$ cat src/rtl/trap_ctrl.sv
// Machine-mode trap sequencer: detects ecall/ebreak/illegal/interrupt/mret in EX and sequences CSR writes and the fetch redirect.
// Optional feature: define TRAP_MTVAL_EN to add the SAVE_TVAL state and mtval write.
module trap_ctrl #(
    parameter logic [31:0] RESET_VECTOR = 32'h0000_0000
) (
    input  logic        clk,
    input  logic        rst,
    input  logic        ex_valid,
    input  logic [31:0] ex_pc,
    input  logic [31:0] ex_instr,
    input  logic        ex_ecall,
    input  logic        ex_ebreak,
    input  logic        ex_mret,
    input  logic        ex_illegal,
    input  logic [1:0]  ex_csr_op,
    input  logic        irq_ext,
    input  logic [31:0] csr_mstatus,
    input  logic [31:0] csr_mie,
    input  logic [31:0] csr_mtvec,
    input  logic [31:0] csr_mepc,
    output logic [1:0]  csr_op_gated,
    output logic        trap_we,
    output logic [11:0] trap_waddr,
    output logic [31:0] trap_wdata,
    output logic        stall_o,
    output logic        flush_o,
    output logic        redirect_valid,
    output logic [31:0] redirect_pc
);

    localparam logic [1:0]  CSR_OP_NONE = 2'b00;
    localparam logic [11:0] ADDR_MSTATUS = 12'h300;
    localparam logic [11:0] ADDR_MEPC    = 12'h341;
    localparam logic [11:0] ADDR_MCAUSE  = 12'h342;
    localparam logic [11:0] ADDR_MTVAL   = 12'h343;

    typedef enum logic [2:0] {
        IDLE, SAVE_EPC, SAVE_CAUSE, SAVE_TVAL, SAVE_STATUS, RESTORE_STATUS, REDIRECT
    } state_t;

    state_t state, state_d;

    logic        irq_take, trap_det, mret_det;
    logic [31:0] cause_d, cause_r;
    logic        mret_r;
    logic        flush_r;

    logic        we_d, stall_d, rv_d, flush_d;
    logic [11:0] waddr_d;
    logic [31:0] wdata_d, rpc_d;

    function automatic logic [31:0] trap_status(input logic [31:0] s);
        logic [31:0] r;
        r        = s;
        r[7]     = s[3];
        r[3]     = 1'b0;
        r[12:11] = 2'b11;
        return r;
    endfunction

    function automatic logic [31:0] mret_status(input logic [31:0] s);
        logic [31:0] r;
        r        = s;
        r[3]     = s[7];
        r[7]     = 1'b1;
        r[12:11] = 2'b11;
        return r;
    endfunction

    // Vectored mode only offsets interrupts; exceptions always land on the base.
    function automatic logic [31:0] trap_target(input logic [31:0] tvec, input logic [31:0] cause);
        logic [31:0] base;
        base = {tvec[31:2], 2'b00};
        if (tvec[1:0] == 2'b01 && cause[31])
            base = base + 32'd44;
        return base;
    endfunction

    assign irq_take = irq_ext & csr_mstatus[3] & csr_mie[11];
    assign trap_det = (state == IDLE) & ex_valid & (ex_illegal | ex_ebreak | ex_ecall | irq_take);
    assign mret_det = (state == IDLE) & ex_valid & ex_mret & ~trap_det;

    always_comb begin
        cause_d = 32'h8000_000B;
        if (ex_illegal)     cause_d = 32'd2;
        else if (ex_ebreak) cause_d = 32'd3;
        else if (ex_ecall)  cause_d = 32'd11;
    end

    assign csr_op_gated = (state == IDLE && !trap_det && !mret_det) ? ex_csr_op : CSR_OP_NONE;
    assign flush_o      = trap_det | mret_det | flush_r;

`ifdef TRAP_MTVAL_EN
    logic [31:0] tval_d, tval_r;

    always_comb begin
        tval_d = 32'h0;
        if (ex_illegal)     tval_d = ex_instr;
        else if (ex_ebreak) tval_d = ex_pc;
    end

    always_ff @(posedge clk)
        if (trap_det) tval_r <= tval_d;

    logic unused_inputs;
    assign unused_inputs = ^{csr_mie[31:12], csr_mie[10:0]};
`else
    logic unused_inputs;
    assign unused_inputs = ^{csr_mie[31:12], csr_mie[10:0], ex_instr};
`endif

    // Trap context captured at detect; epc is written straight from ex_pc on the next cycle.
    always_ff @(posedge clk)
        if (trap_det | mret_det) begin
            cause_r <= cause_d;
            mret_r  <= mret_det;
        end

    always_ff @(posedge clk or negedge rst)
        if (!rst) state <= IDLE;
        else      state <= state_d;

    always_comb begin
        state_d = state;
        case (state)
            IDLE: begin
                if (trap_det)      state_d = SAVE_EPC;
                else if (mret_det) state_d = RESTORE_STATUS;
            end
            SAVE_EPC:       state_d = SAVE_CAUSE;
`ifdef TRAP_MTVAL_EN
            SAVE_CAUSE:     state_d = SAVE_TVAL;
            SAVE_TVAL:      state_d = SAVE_STATUS;
`else
            SAVE_CAUSE:     state_d = SAVE_STATUS;
`endif
            SAVE_STATUS:    state_d = REDIRECT;
            RESTORE_STATUS: state_d = REDIRECT;
            REDIRECT:       state_d = IDLE;
            default:        state_d = IDLE;
        endcase
    end

    // Outputs are decoded from the next state so they appear registered in that state's cycle.
    always_comb begin
        we_d    = 1'b0;
        waddr_d = 12'h0;
        wdata_d = 32'h0;
        stall_d = 1'b0;
        rv_d    = 1'b0;
        flush_d = 1'b0;
        rpc_d   = RESET_VECTOR;
        case (state_d)
            SAVE_EPC: begin
                we_d = 1'b1; waddr_d = ADDR_MEPC; wdata_d = ex_pc; stall_d = 1'b1;
            end
            SAVE_CAUSE: begin
                we_d = 1'b1; waddr_d = ADDR_MCAUSE; wdata_d = cause_r; stall_d = 1'b1;
            end
`ifdef TRAP_MTVAL_EN
            SAVE_TVAL: begin
                we_d = 1'b1; waddr_d = ADDR_MTVAL; wdata_d = tval_r; stall_d = 1'b1;
            end
`endif
            SAVE_STATUS: begin
                we_d = 1'b1; waddr_d = ADDR_MSTATUS; wdata_d = trap_status(csr_mstatus); stall_d = 1'b1;
            end
            RESTORE_STATUS: begin
                we_d = 1'b1; waddr_d = ADDR_MSTATUS; wdata_d = mret_status(csr_mstatus); stall_d = 1'b1;
            end
            REDIRECT: begin
                rv_d    = 1'b1;
                flush_d = 1'b1;
                rpc_d   = mret_r ? csr_mepc : trap_target(csr_mtvec, cause_r);
            end
            default: ;
        endcase
    end

    always_ff @(posedge clk or negedge rst)
        if (!rst) begin
            trap_we        <= 1'b0;
            trap_waddr     <= 12'h0;
            trap_wdata     <= 32'h0;
            stall_o        <= 1'b0;
            flush_r        <= 1'b0;
            redirect_valid <= 1'b0;
            redirect_pc    <= RESET_VECTOR;
        end else begin
            trap_we        <= we_d;
            trap_waddr     <= waddr_d;
            trap_wdata     <= wdata_d;
            stall_o        <= stall_d;
            flush_r        <= flush_d;
            redirect_valid <= rv_d;
            redirect_pc    <= rpc_d;
        end

endmodule
$ cat config.mk
export PLATFORM = ihp-sg13g2
export DESIGN_NAME = trap_ctrl
export DESIGN_NICKNAME = d
export VERILOG_FILES = /design/src/rtl/trap_ctrl.sv
export SDC_FILE = /design/constraint.sdc
export NUM_CORES = 1
export LEC_CHECK = 0
export ABC_CLOCK_PERIOD_IN_PS = 1560
export BUFFER_PORTS_ARGS = -buffer_cell sg13g2_buf_2
export CORE_UTILIZATION = 30
export CTS_CLUSTER_SIZE = 8
export DETAILED_ROUTE_END_ITERATION = 8
export PLACE_DENSITY = 0.64
export SLEW_MARGIN = 20
export SYNTH_ARGS = -nofsm -noshare
export SYNTH_HDL_FRONTEND = slang
export SYNTH_SLANG_ARGS = --single-unit
$ cat constraint.sdc
create_clock -name clk -period 1.56 [get_ports clk]
set_input_delay 0.234 -clock clk [delete_from_list [all_inputs] [get_ports clk]]
set_output_delay 0.234 -clock clk [all_outputs]
set_load 0.03 [all_outputs]
==> out/qor.yml, run 1 <==
status:
  status: "finished, violations left"
  violations: "max-fanout violations"
synthesis:
  synthCells: 376
  synth_area_um2: 6670
  synth_top_area_cell: "dfrbpq_1"
  synth_seq_cells: 76
  yosysTopAreaCellShare_pct: 55.8
  avgSynthCellArea_um2: 17.7
  synth_area_leaders: "dfrbpq_1 56%, a22oi_1 4.6%, xnor2_1 3.9%, a21oi_1 3.5%, o21ai_1 3.5%"
  synth_cell_types: 35
  synth-seq-area-share_pct: 55.8
  yosysWarnings: 1
  synthFlopType: "dfrbpq_1"
critical_path:
  crit_path_max_fanout: 5
  slowest_delay_ps: 210
  crit_chain: "nor3_2, nand2_1, a21oi_1, nor2b_1, and2_1, buf_2"
  critPathSlowestCell: "dfrbpq_1"
  cp-end-kind: "output pin"
  cp.arrival_ps: 1140
  critPathLaunchType: "register"
  crit_type: "register to output pin"
  required_ps: 1330
die:
  start_util_pct: 30.4
  die_x_um: 184
  core-area_um2: 21900
  rows: 39
  ios: 284
  die_area_um2: 33900
  chipHeight_um: 184
  tap_cells: 0
clock_tree:
  clock-sinks: 76
  post_cts.repair.setup_buffers: 0
  htree_levels: 4
  cts-root-buf: "buf_8"
  ctsHoldBuffers: 0
  clk_path_buf_depth: 2
  cts_tree: "built"
  clk_latency_ps: 290
  numCtsBuffers: 17
  clkTransAtPathRegs_ps: 30
cells_and_area:
  antenna_cells: 0
  drive_above_1_share_pct: 37.9
  final_util_pct: 43.2
  nets: 838
  syn2layout_area_growth_pct: 42.2
  design_area_um2: 9490
flow_run:
  cap_violations: 0
sta:
  fin_crit_ps: 1370
  slew_violations: 0
  slew_headroom_pct: 83.2
  finalHoldViolations: 0
  fin_setup_tns_ps: 0
  fin_worst_skew_ps: 2.99
  drv_fanout: 1
  rsz0062_at_grt: "no"
  setup_violations: 0
  fmax_ghz: 0.728
  tightest_slew_ps: 421
  finalCritPeriodShare_pct: 88.1
drt:
  routed_wirelength_um: 19200
  wl_metal4_um: 216
  drt_iter0_markers: 180
  wl_metal2_um: 9910
  detailroute.via_count: 3488
  antenna_left: 0
  viasPerCell: 5.47
  post_drt_wl_per_cell_um: 30.1
  drt_pass1_iterations: 4
  wl_metal3_um: 9070
  highest_layer: "Metal4"
  drcViolationCount: 0
worst_hold_path:
  holdCritPathClass: "input pin to register"
place:
  io_buffers: 211
  place_area_um2: 8710
  place_hpwl_um: 16400
  place.gp.congestion: 0.577
global_route:
  grt_max_degree: 17
  grt_pass1_vias: 3768
  antenna_found_initial: 0
  grt_remaining_overflow: 0
  grt_usage_pct: 7.50
  grt_pass1_wl_um: 27900
power_and_ir_drop:
  power.total_mw: 8.41
  leakage_nw: 838
  p_per_area_nw_per_um2: 886
  ir_drop_mv: 9.21
[registers in the layout (all words and copies together), names as in the netlist]
| register | cells |
|---|---|
| cause_r | 3 |
| state | 3 |
| redirect_pc | 32 |
| mret_r | 1 |
| flush_r | 1 |
| trap_wdata | 32 |
| trap_waddr | 4 |
[path summary, 6_finish.rpt]
kind | from | slack (ps) | depth (start not counted) | end
max in group asynchronous | rst | 960 | 3 | redirect_pc[12]
hold / removal | csr_mepc[0] | 90 | 2 | redirect_pc[0]
hold reg to reg | state[1] | 320 | 1 | state[1]
setup / recovery | state[1] | 190 | 6 | csr_op_gated[1]
min in group asynchronous | rst | 170 | 1 | trap_wdata[27]
setup reg to reg | cause_r[31] | 280 | 6 | redirect_pc[25]
[worst max-delay path: cells and delay by family (launching register included)]
family                 cells  cell delay, ps
DFF                        1             210
buffers and inverters      1             110
AOI/OAI and AO/OA          1             130
and+or+nand+nor            4             390
[stage by stage]
step | hold slack (ps) | worst slack, ps | std cells
floorplan | 272 | 339 | 385
global placement | 292 | 105 | 617
detailed placement | 304 | 70.6 | 617
CTS | 76.4 | 93.6 | 638
global route | 76.9 | 51.8 | 638
finish | 92.1 | 185 | 638
[layout make-up]
type | instances | area, µm²
fill | 1360 | 12500
sequential | 76 | 3720
multi-input combinational | 229 | 2390
timing repair buffer | 262 | 2310
clock buffer | 17 | 749
inverter | 39 | 212
tie | 11 | 79.8
clock inverter | 4 | 21.8
[cell families (layout without fill, tap and decap cells)]
logic type                Yosys count  after routing  synth area share (%)
DFF                                76             76                  55.8
AOI/OAI and AO/OA                  86             86                  12.9
buffers and inverters              69            322                  8.19
xor gates and xnor gates           25             25                  5.44
other                               2             11                 0.218
muxes                               4              4                  1.09
and+or+nand+nor                   114            114                  16.4
[layer usage]
| metal | vias up | global-route usage [%] |
|---|---|---|
| Metal3 | 51 | 12.5 |
| Metal2 | 1571 | 18.1 |
| Metal1 | 1866 | - |
| Metal4 | 0 | 0 |
| Metal5 | - | 0 |
[cell usage in the layout (no fill, tap or decap), types with 10 or more instances in the layout]
cell,instances
a21oi_1,26
a22oi_1,28
and2_1,10
buf_1,42
buf_16,16
buf_2,219
dfrbpq_1,76
inv_1,43
nand2_1,25
nand3_1,12
nand4_1,13
nor2_1,12
nor4_1,11
o21ai_1,26
xnor2_1,18
[cell usage after synthesis (8+ instances only)]
library cell and count:
a21oi_1 26, a22oi_1 28, and2_1 10, buf_1 15
dfrbpq_1 76, inv_1 39, nand2_1 25, nand3_1 12
nand4_1 13, nor2_1 12, nor3_1 8, nor4_1 11
o21ai_1 26, xnor2_1 18
[where the power goes]
group          total [mW]  internal (mW)  switching (mW)
Combinational        2.44          0.838            1.60
Sequential           3.79           3.63           0.159
Clock                2.17           1.54           0.634
Total                8.41           6.01            2.40
[what timing repair did]
item | CTS | global route
setup endpoints to repair | 0 | 2
hold endpoints to repair | 0 | 0
gates resized for setup | 0 | 1
(Power assumes the default switching activity.)
==> inputs of run 2 (changes only) <==
- CTS_BUF_LIST: default -> sg13g2_buf_16
- GPL_TIMING_DRIVEN: default -> 0
==> run 2 against run 1 <==
The flow still finishes with violations (max-fanout violations). Global-route usage increased by 0.51 points. Via count increased by 3.9%. Sequential power about the same. Total power increased by 2.2%. Worst hold slack improved by 77 ps. Final cell count increased by 1.9%. Setup slack got worse by 63 ps. Maximum frequency decreased by 4.4%. Sequential share of layout area decreased by 0.87 points. Routed wire length increased by 8.9%. Final area increased by 2.3%. Critical endpoint is now redirect_pc[30]. Largest power group unchanged.
==> out/qor.yml, run 2 (synthesis results as in run 1) <==
critical_path:
  critPathLaunchType: "register"
  crit_path_max_fanout: 8
  worst-r2r-cell-count: 9
  slowest_delay_ps: 200
  crit_type: "register to register"
  crit_chain: "nand3b_1, buf_4, a21o_1, buf_8, buf_16, buf_1, nor4_1, xnor2_1, a21oi_1"
  cp-end-kind: "register"
  cp.arrival_ps: 1520
  required_ps: 1640
  critPathSlowestCell: "dfrbpq_1"
die:
  chipHeight_um: 184
  tap_cells: 0
  rows: 39
  ios: 284
  start_util_pct: 30.4
  die_x_um: 184
  core-area_um2: 21900
  die_area_um2: 33900
sta:
  finalCritPeriodShare_pct: 92.2
  slew_violations: 0
  fin_worst_skew_ps: 4.73
  finalHoldViolations: 0
  fin_crit_ps: 1440
  holdWs_ps: 169
  rsz0062_at_grt: "no"
  setup_violations: 0
  fmax_ghz: 0.695
  setup_slack_ps: 122
  slew_headroom_pct: 81.8
  drv_fanout: 1
  tightest_slew_ps: 457
drt:
  post_drt_wl_per_cell_um: 32.2
  drt_pass1_iterations: 4
  wl_metal4_um: 336
  drt_iter0_markers: 206
  antenna_left: 0
  drcViolationCount: 0
  wl_metal2_um: 10600
  routed_wirelength_um: 20900
  viasPerCell: 5.58
  wl_metal3_um: 9970
  detailroute.via_count: 3624
clock_tree:
  clk_latency_ps: 210
  cts_tree: "built"
  clock-sinks: 76
  htree_levels: 4
  cts-root-buf: "buf_16"
  clk_path_buf_depth: 2
  numCtsBuffers: 17
  clkTransAtPathRegs_ps: 20
  ctsHoldBuffers: 0
global_route:
  grt_pass1_wl_um: 29200
  globalRoutemetal2Util_pct: 19.2
  antenna_found_initial: 0
  grt_remaining_overflow: 0
  grt_max_degree: 17
  grt_use_metal3_pct: 13.4
  grt_pass1_vias: 3800
  grt_usage_pct: 8.01
  use_metal4_pct: 0.0265
  grt_busiest_layer: "Metal2"
status:
  status: "finished, violations left"
  violations: "max-fanout violations"
power_and_ir_drop:
  ir_drop_mv: 11.9
  power.total_mw: 8.60
  leakage_nw: 827
  p_per_area_nw_per_um2: 886
worst_hold_path:
  holdCritPathClass: "input pin to register"
  whs_path_depth: 2
cells_and_area:
  layout_common_cells: "217 x buf_2, 76 x dfrbpq_1, 48 x buf_1, 43 x inv_1, 28 x a22oi_1"
  syn2layout_area_growth_pct: 45.5
  drive_above_1_share_pct: 38.2
  nets: 850
  final_common_cell: "buf_2"
  largest_registers: "redirect_pc: 32 flops, trap_wdata: 32 flops, trap_waddr: 4 flops"
  fillers: 1343
  antenna_cells: 0
place:
  place_hpwl_um: 17500
  pre_cts_slack_ps: -108
  io_buffers: 211
  place.gp.congestion: 0.573
flow_run:
  cap_violations: 0
[run 2: cell types whose count changed in the layout (fill, tap and decap cells not counted)]
cell           delta
nand2_2           +1
nor3_2            -1
buf_1             +6
nand2_1           -1
buf_16            +2
buf_2             -2
nor4_2            +1
buf_4             +4
a21oi_2           +1
nor3_1            +1
dlygate4sd2_1     +2
nor4_1            -1
a21oi_1           -1
[run 2: final cells by class]
cell class	count	area (µm²)	area share (%)
clock buffer	17	771	7.95
buffer	30	334	3.44
inverter	39	212	2.19
multi-input combinational	229	2410	24.8
clock inverter	4	21.8	0.224
tie	11	79.8	0.823
timing repair buffer	244	2150	22.2
sequential	76	3720	38.4
[run 2: metrics by stage]
stage	setup TNS [ps]	util, %	area (µm²)	cells
floorplan	0	-	6740	385
global placement	0	39.4	8650	596
detailed placement	-1060	40.4	8860	625
CTS	0	44.0	9660	646
global route	0	44.2	9700	650
finish	0	44.2	9700	650
[run 2: timing repair]
item,in CTS,in global routing
setup endpoints to repair,15,11
resized for setup,1,2
pin swaps,0,0
setup buffers,0,2
[run 2: final timing paths]
kind                             start              end  slack (ps)
setup / recovery           cause_r[31]  redirect_pc[30]         120
hold / removal             csr_mepc[0]   redirect_pc[0]         170
setup reg to reg           cause_r[31]  redirect_pc[30]         120
hold reg to reg               state[1]         state[1]         310
max in group asynchronous          rst   trap_wdata[12]         680
min in group asynchronous          rst  redirect_pc[29]         390
[run 2: critical path, delay by kind of cell (launching register included)]
family	cells	cell delay, ps
AND/OR/NAND/NOR	2	300
flip-flops	1	200
buffers and inverters	4	420
XOR/XNOR	1	150
AO/OA/AOI/OAI	2	230
[run 2: report_power, final]
part           internal [mW]  total (mW)  switching, mW
clock network           1.58        2.22          0.647
registers               3.63        3.78          0.149
logic                  0.899        2.59           1.69
total                   6.11        8.60           2.48
[run 2: metal layers]
metal	vias up	part of all wire [%]
Metal3	70	48
Metal2	1663	51
Metal5	-	0
Metal4	0	1.6
Metal1	1891	-
==> inputs of run 3 (changes only) <==
- CORE_ASPECT_RATIO: default -> 1.2
==> run 3 against run 2 <==
Critical path type is now register to output pin. Critical path depth down 3. Global-route usage down 0.11 points. Sequential share of layout area about the same. Largest cell class unchanged. Clock power about the same. Sequential cell count unchanged. Non-clock buffer count down 1. The run still ends with max-fanout violations unresolved. Clock skew down 1.3 ps. First-iteration DRC count up 12%. Sequential power about the same. Worst hold slack better by 5.4 ps. Maximum frequency up 1.6%.
==> out/qor.yml, run 3 (synthesis results as in run 1) <==
status:
  status: "finished, violations left"
  violations: "max-fanout violations"
drt:
  detailroute.via_count: 3635
  drt_iter0_markers: 230
  wl_metal2_um: 11100
  viasPerCell: 5.60
  routed_wirelength_um: 20100
  wl_metal4_um: 330
  drt_pass1_iterations: 4
  wl_metal3_um: 8670
  drcViolationCount: 0
  antenna_left: 0
  post_drt_wl_per_cell_um: 31.0
sta:
  fmax_ghz: 0.706
  setup_violations: 0
  fin_crit_ps: 1420
  setup_slack_ps: 144
  finalHoldViolations: 0
  drv_fanout: 1
  slew_violations: 0
  fin_worst_skew_ps: 3.39
  tightest_slew_ps: 414
  rsz0062_at_grt: "no"
  slew_headroom_pct: 83.5
  finalCritPeriodShare_pct: 90.7
worst_hold_path:
  hp-start: "csr_mepc[1]"
  holdCritPathClass: "input pin to register"
cells_and_area:
  fillers: 1345
  final-seq-area_um2: 3720
  design_area_um2: 9710
  drive_above_1_share_pct: 38.5
  final_common_cell: "buf_2"
  layout_common_cells: "218 x buf_2, 76 x dfrbpq_1, 46 x buf_1, 43 x inv_1, 28 x a22oi_1"
  syn2layout_area_growth_pct: 45.5
  largest_registers: "redirect_pc: 32 flops, trap_wdata: 32 flops, trap_waddr: 4 flops"
  final_util_pct: 45.0
  multiInputGateArea_um2: 2420
  nets: 849
  antenna_cells: 0
clock_tree:
  htree_levels: 4
  numCtsBuffers: 17
  ctsHoldBuffers: 0
  clkTransAtPathRegs_ps: 20
  clk_latency_ps: 210
  clock-sinks: 76
  cts-root-buf: "buf_16"
  cts_tree: "built"
  clk_path_buf_depth: 2
power_and_ir_drop:
  ir_drop_mv: 6.19
  p_per_area_nw_per_um2: 881
  power.total_mw: 8.55
  leakage_nw: 799
critical_path:
  crit_chain: "nor3_1, nand2_1, a21oi_2, nor2b_1, and2_1, buf_2"
  cp.arrival_ps: 1180
  timing.critical_path.from: "state[1]"
  required_ps: 1330
  r2r_start: "cause_r[31]"
  critPathLaunchType: "register"
  slowest_delay_ps: 210
  crit_path_max_fanout: 6
  critPathSlowestCell: "dfrbpq_1"
  crit_type: "register to output pin"
  cp-end-kind: "output pin"
die:
  die_area_um2: 33900
  ios: 284
  tap_cells: 0
  rows: 42
  start_util_pct: 30.9
  die_x_um: 171
  chipHeight_um: 198
  core-area_um2: 21600
place:
  place_hpwl_um: 16900
  io_buffers: 211
  place_area_um2: 8870
  pre_cts_slack_ps: -57.1
  place.gp.congestion: 0.567
global_route:
  antenna_found_initial: 0
  grt_remaining_overflow: 0
  grt_usage_pct: 7.90
  grt_max_degree: 17
  grt_pass1_wl_um: 29200
  grt_pass1_vias: 3855
flow_run:
  cap_violations: 0
-- run 3: changes by cell type in the layout (fill, tap and decap cells not counted) --
cell and delta:
buf_2 +1, nor4_2 +1, buf_1 -2, nor4_1 -1
-- run 3: cell type report --
class	instances	share of cell area (%)
plain buffers	30	3.44
repair buffers	243	22.1
inverters	39	2.19
tie cells	11	0.822
flip-flops and latches	76	38.4
multi-input cells	229	24.9
clock buffers	17	7.94
clock inverters	4	0.224
-- run 3: metal layers --
layer / share of wire (%) / vias up / global-route usage (%)
Metal2: 55 / 1678 / 20.2
Metal3: 43 / 63 / 12.0
Metal5: 0 / - / 0
Metal4: 1.6 / 0 / 0.158
Metal1: - / 1894 / -
-- run 3: worst paths after layout --
kind	slack (ps)	end	depth (start not counted)
worst min-delay path	170	redirect_pc[1]	2
worst min register to register	320	state[1]	1
worst max register to register	150	redirect_pc[23]	9
min in group asynchronous	350	trap_wdata[25]	2
worst max-delay path	140	csr_op_gated[0]	6
max in group asynchronous	510	trap_wdata[30]	5
-- run 3: worst max-delay path, delay by kind of cell, from the launching register on --
kind	cells	cell delay, ps
AO/OA/AOI/OAI	1	170
AND/OR/NAND/NOR	4	480
flip-flops	1	210
buffers and inverters	1	110
-- run 3: power by group --
part,switching [mW],internal [mW]
sequential,0.150,3.63
clock,0.659,1.58
combinational,1.63,0.899
-- run 3: per-stage QoR --
stage / std cells / TNS [ps] / hold slack (ps)
global placement: 596 / 0 / 287
global route: 649 / 0 / 158
floorplan: 385 / 0 / 272
finish: 649 / 0 / 174
CTS: 647 / 0 / 154
detailed placement: 626 / -349 / 295
-- run 3: what timing repair did --
action                                 4_1_cts  5_1_grt
endpoints found under the hold margin        0        0
setup endpoints to repair                   15       18
gates resized for setup                      1        4
setup buffers                                0        2
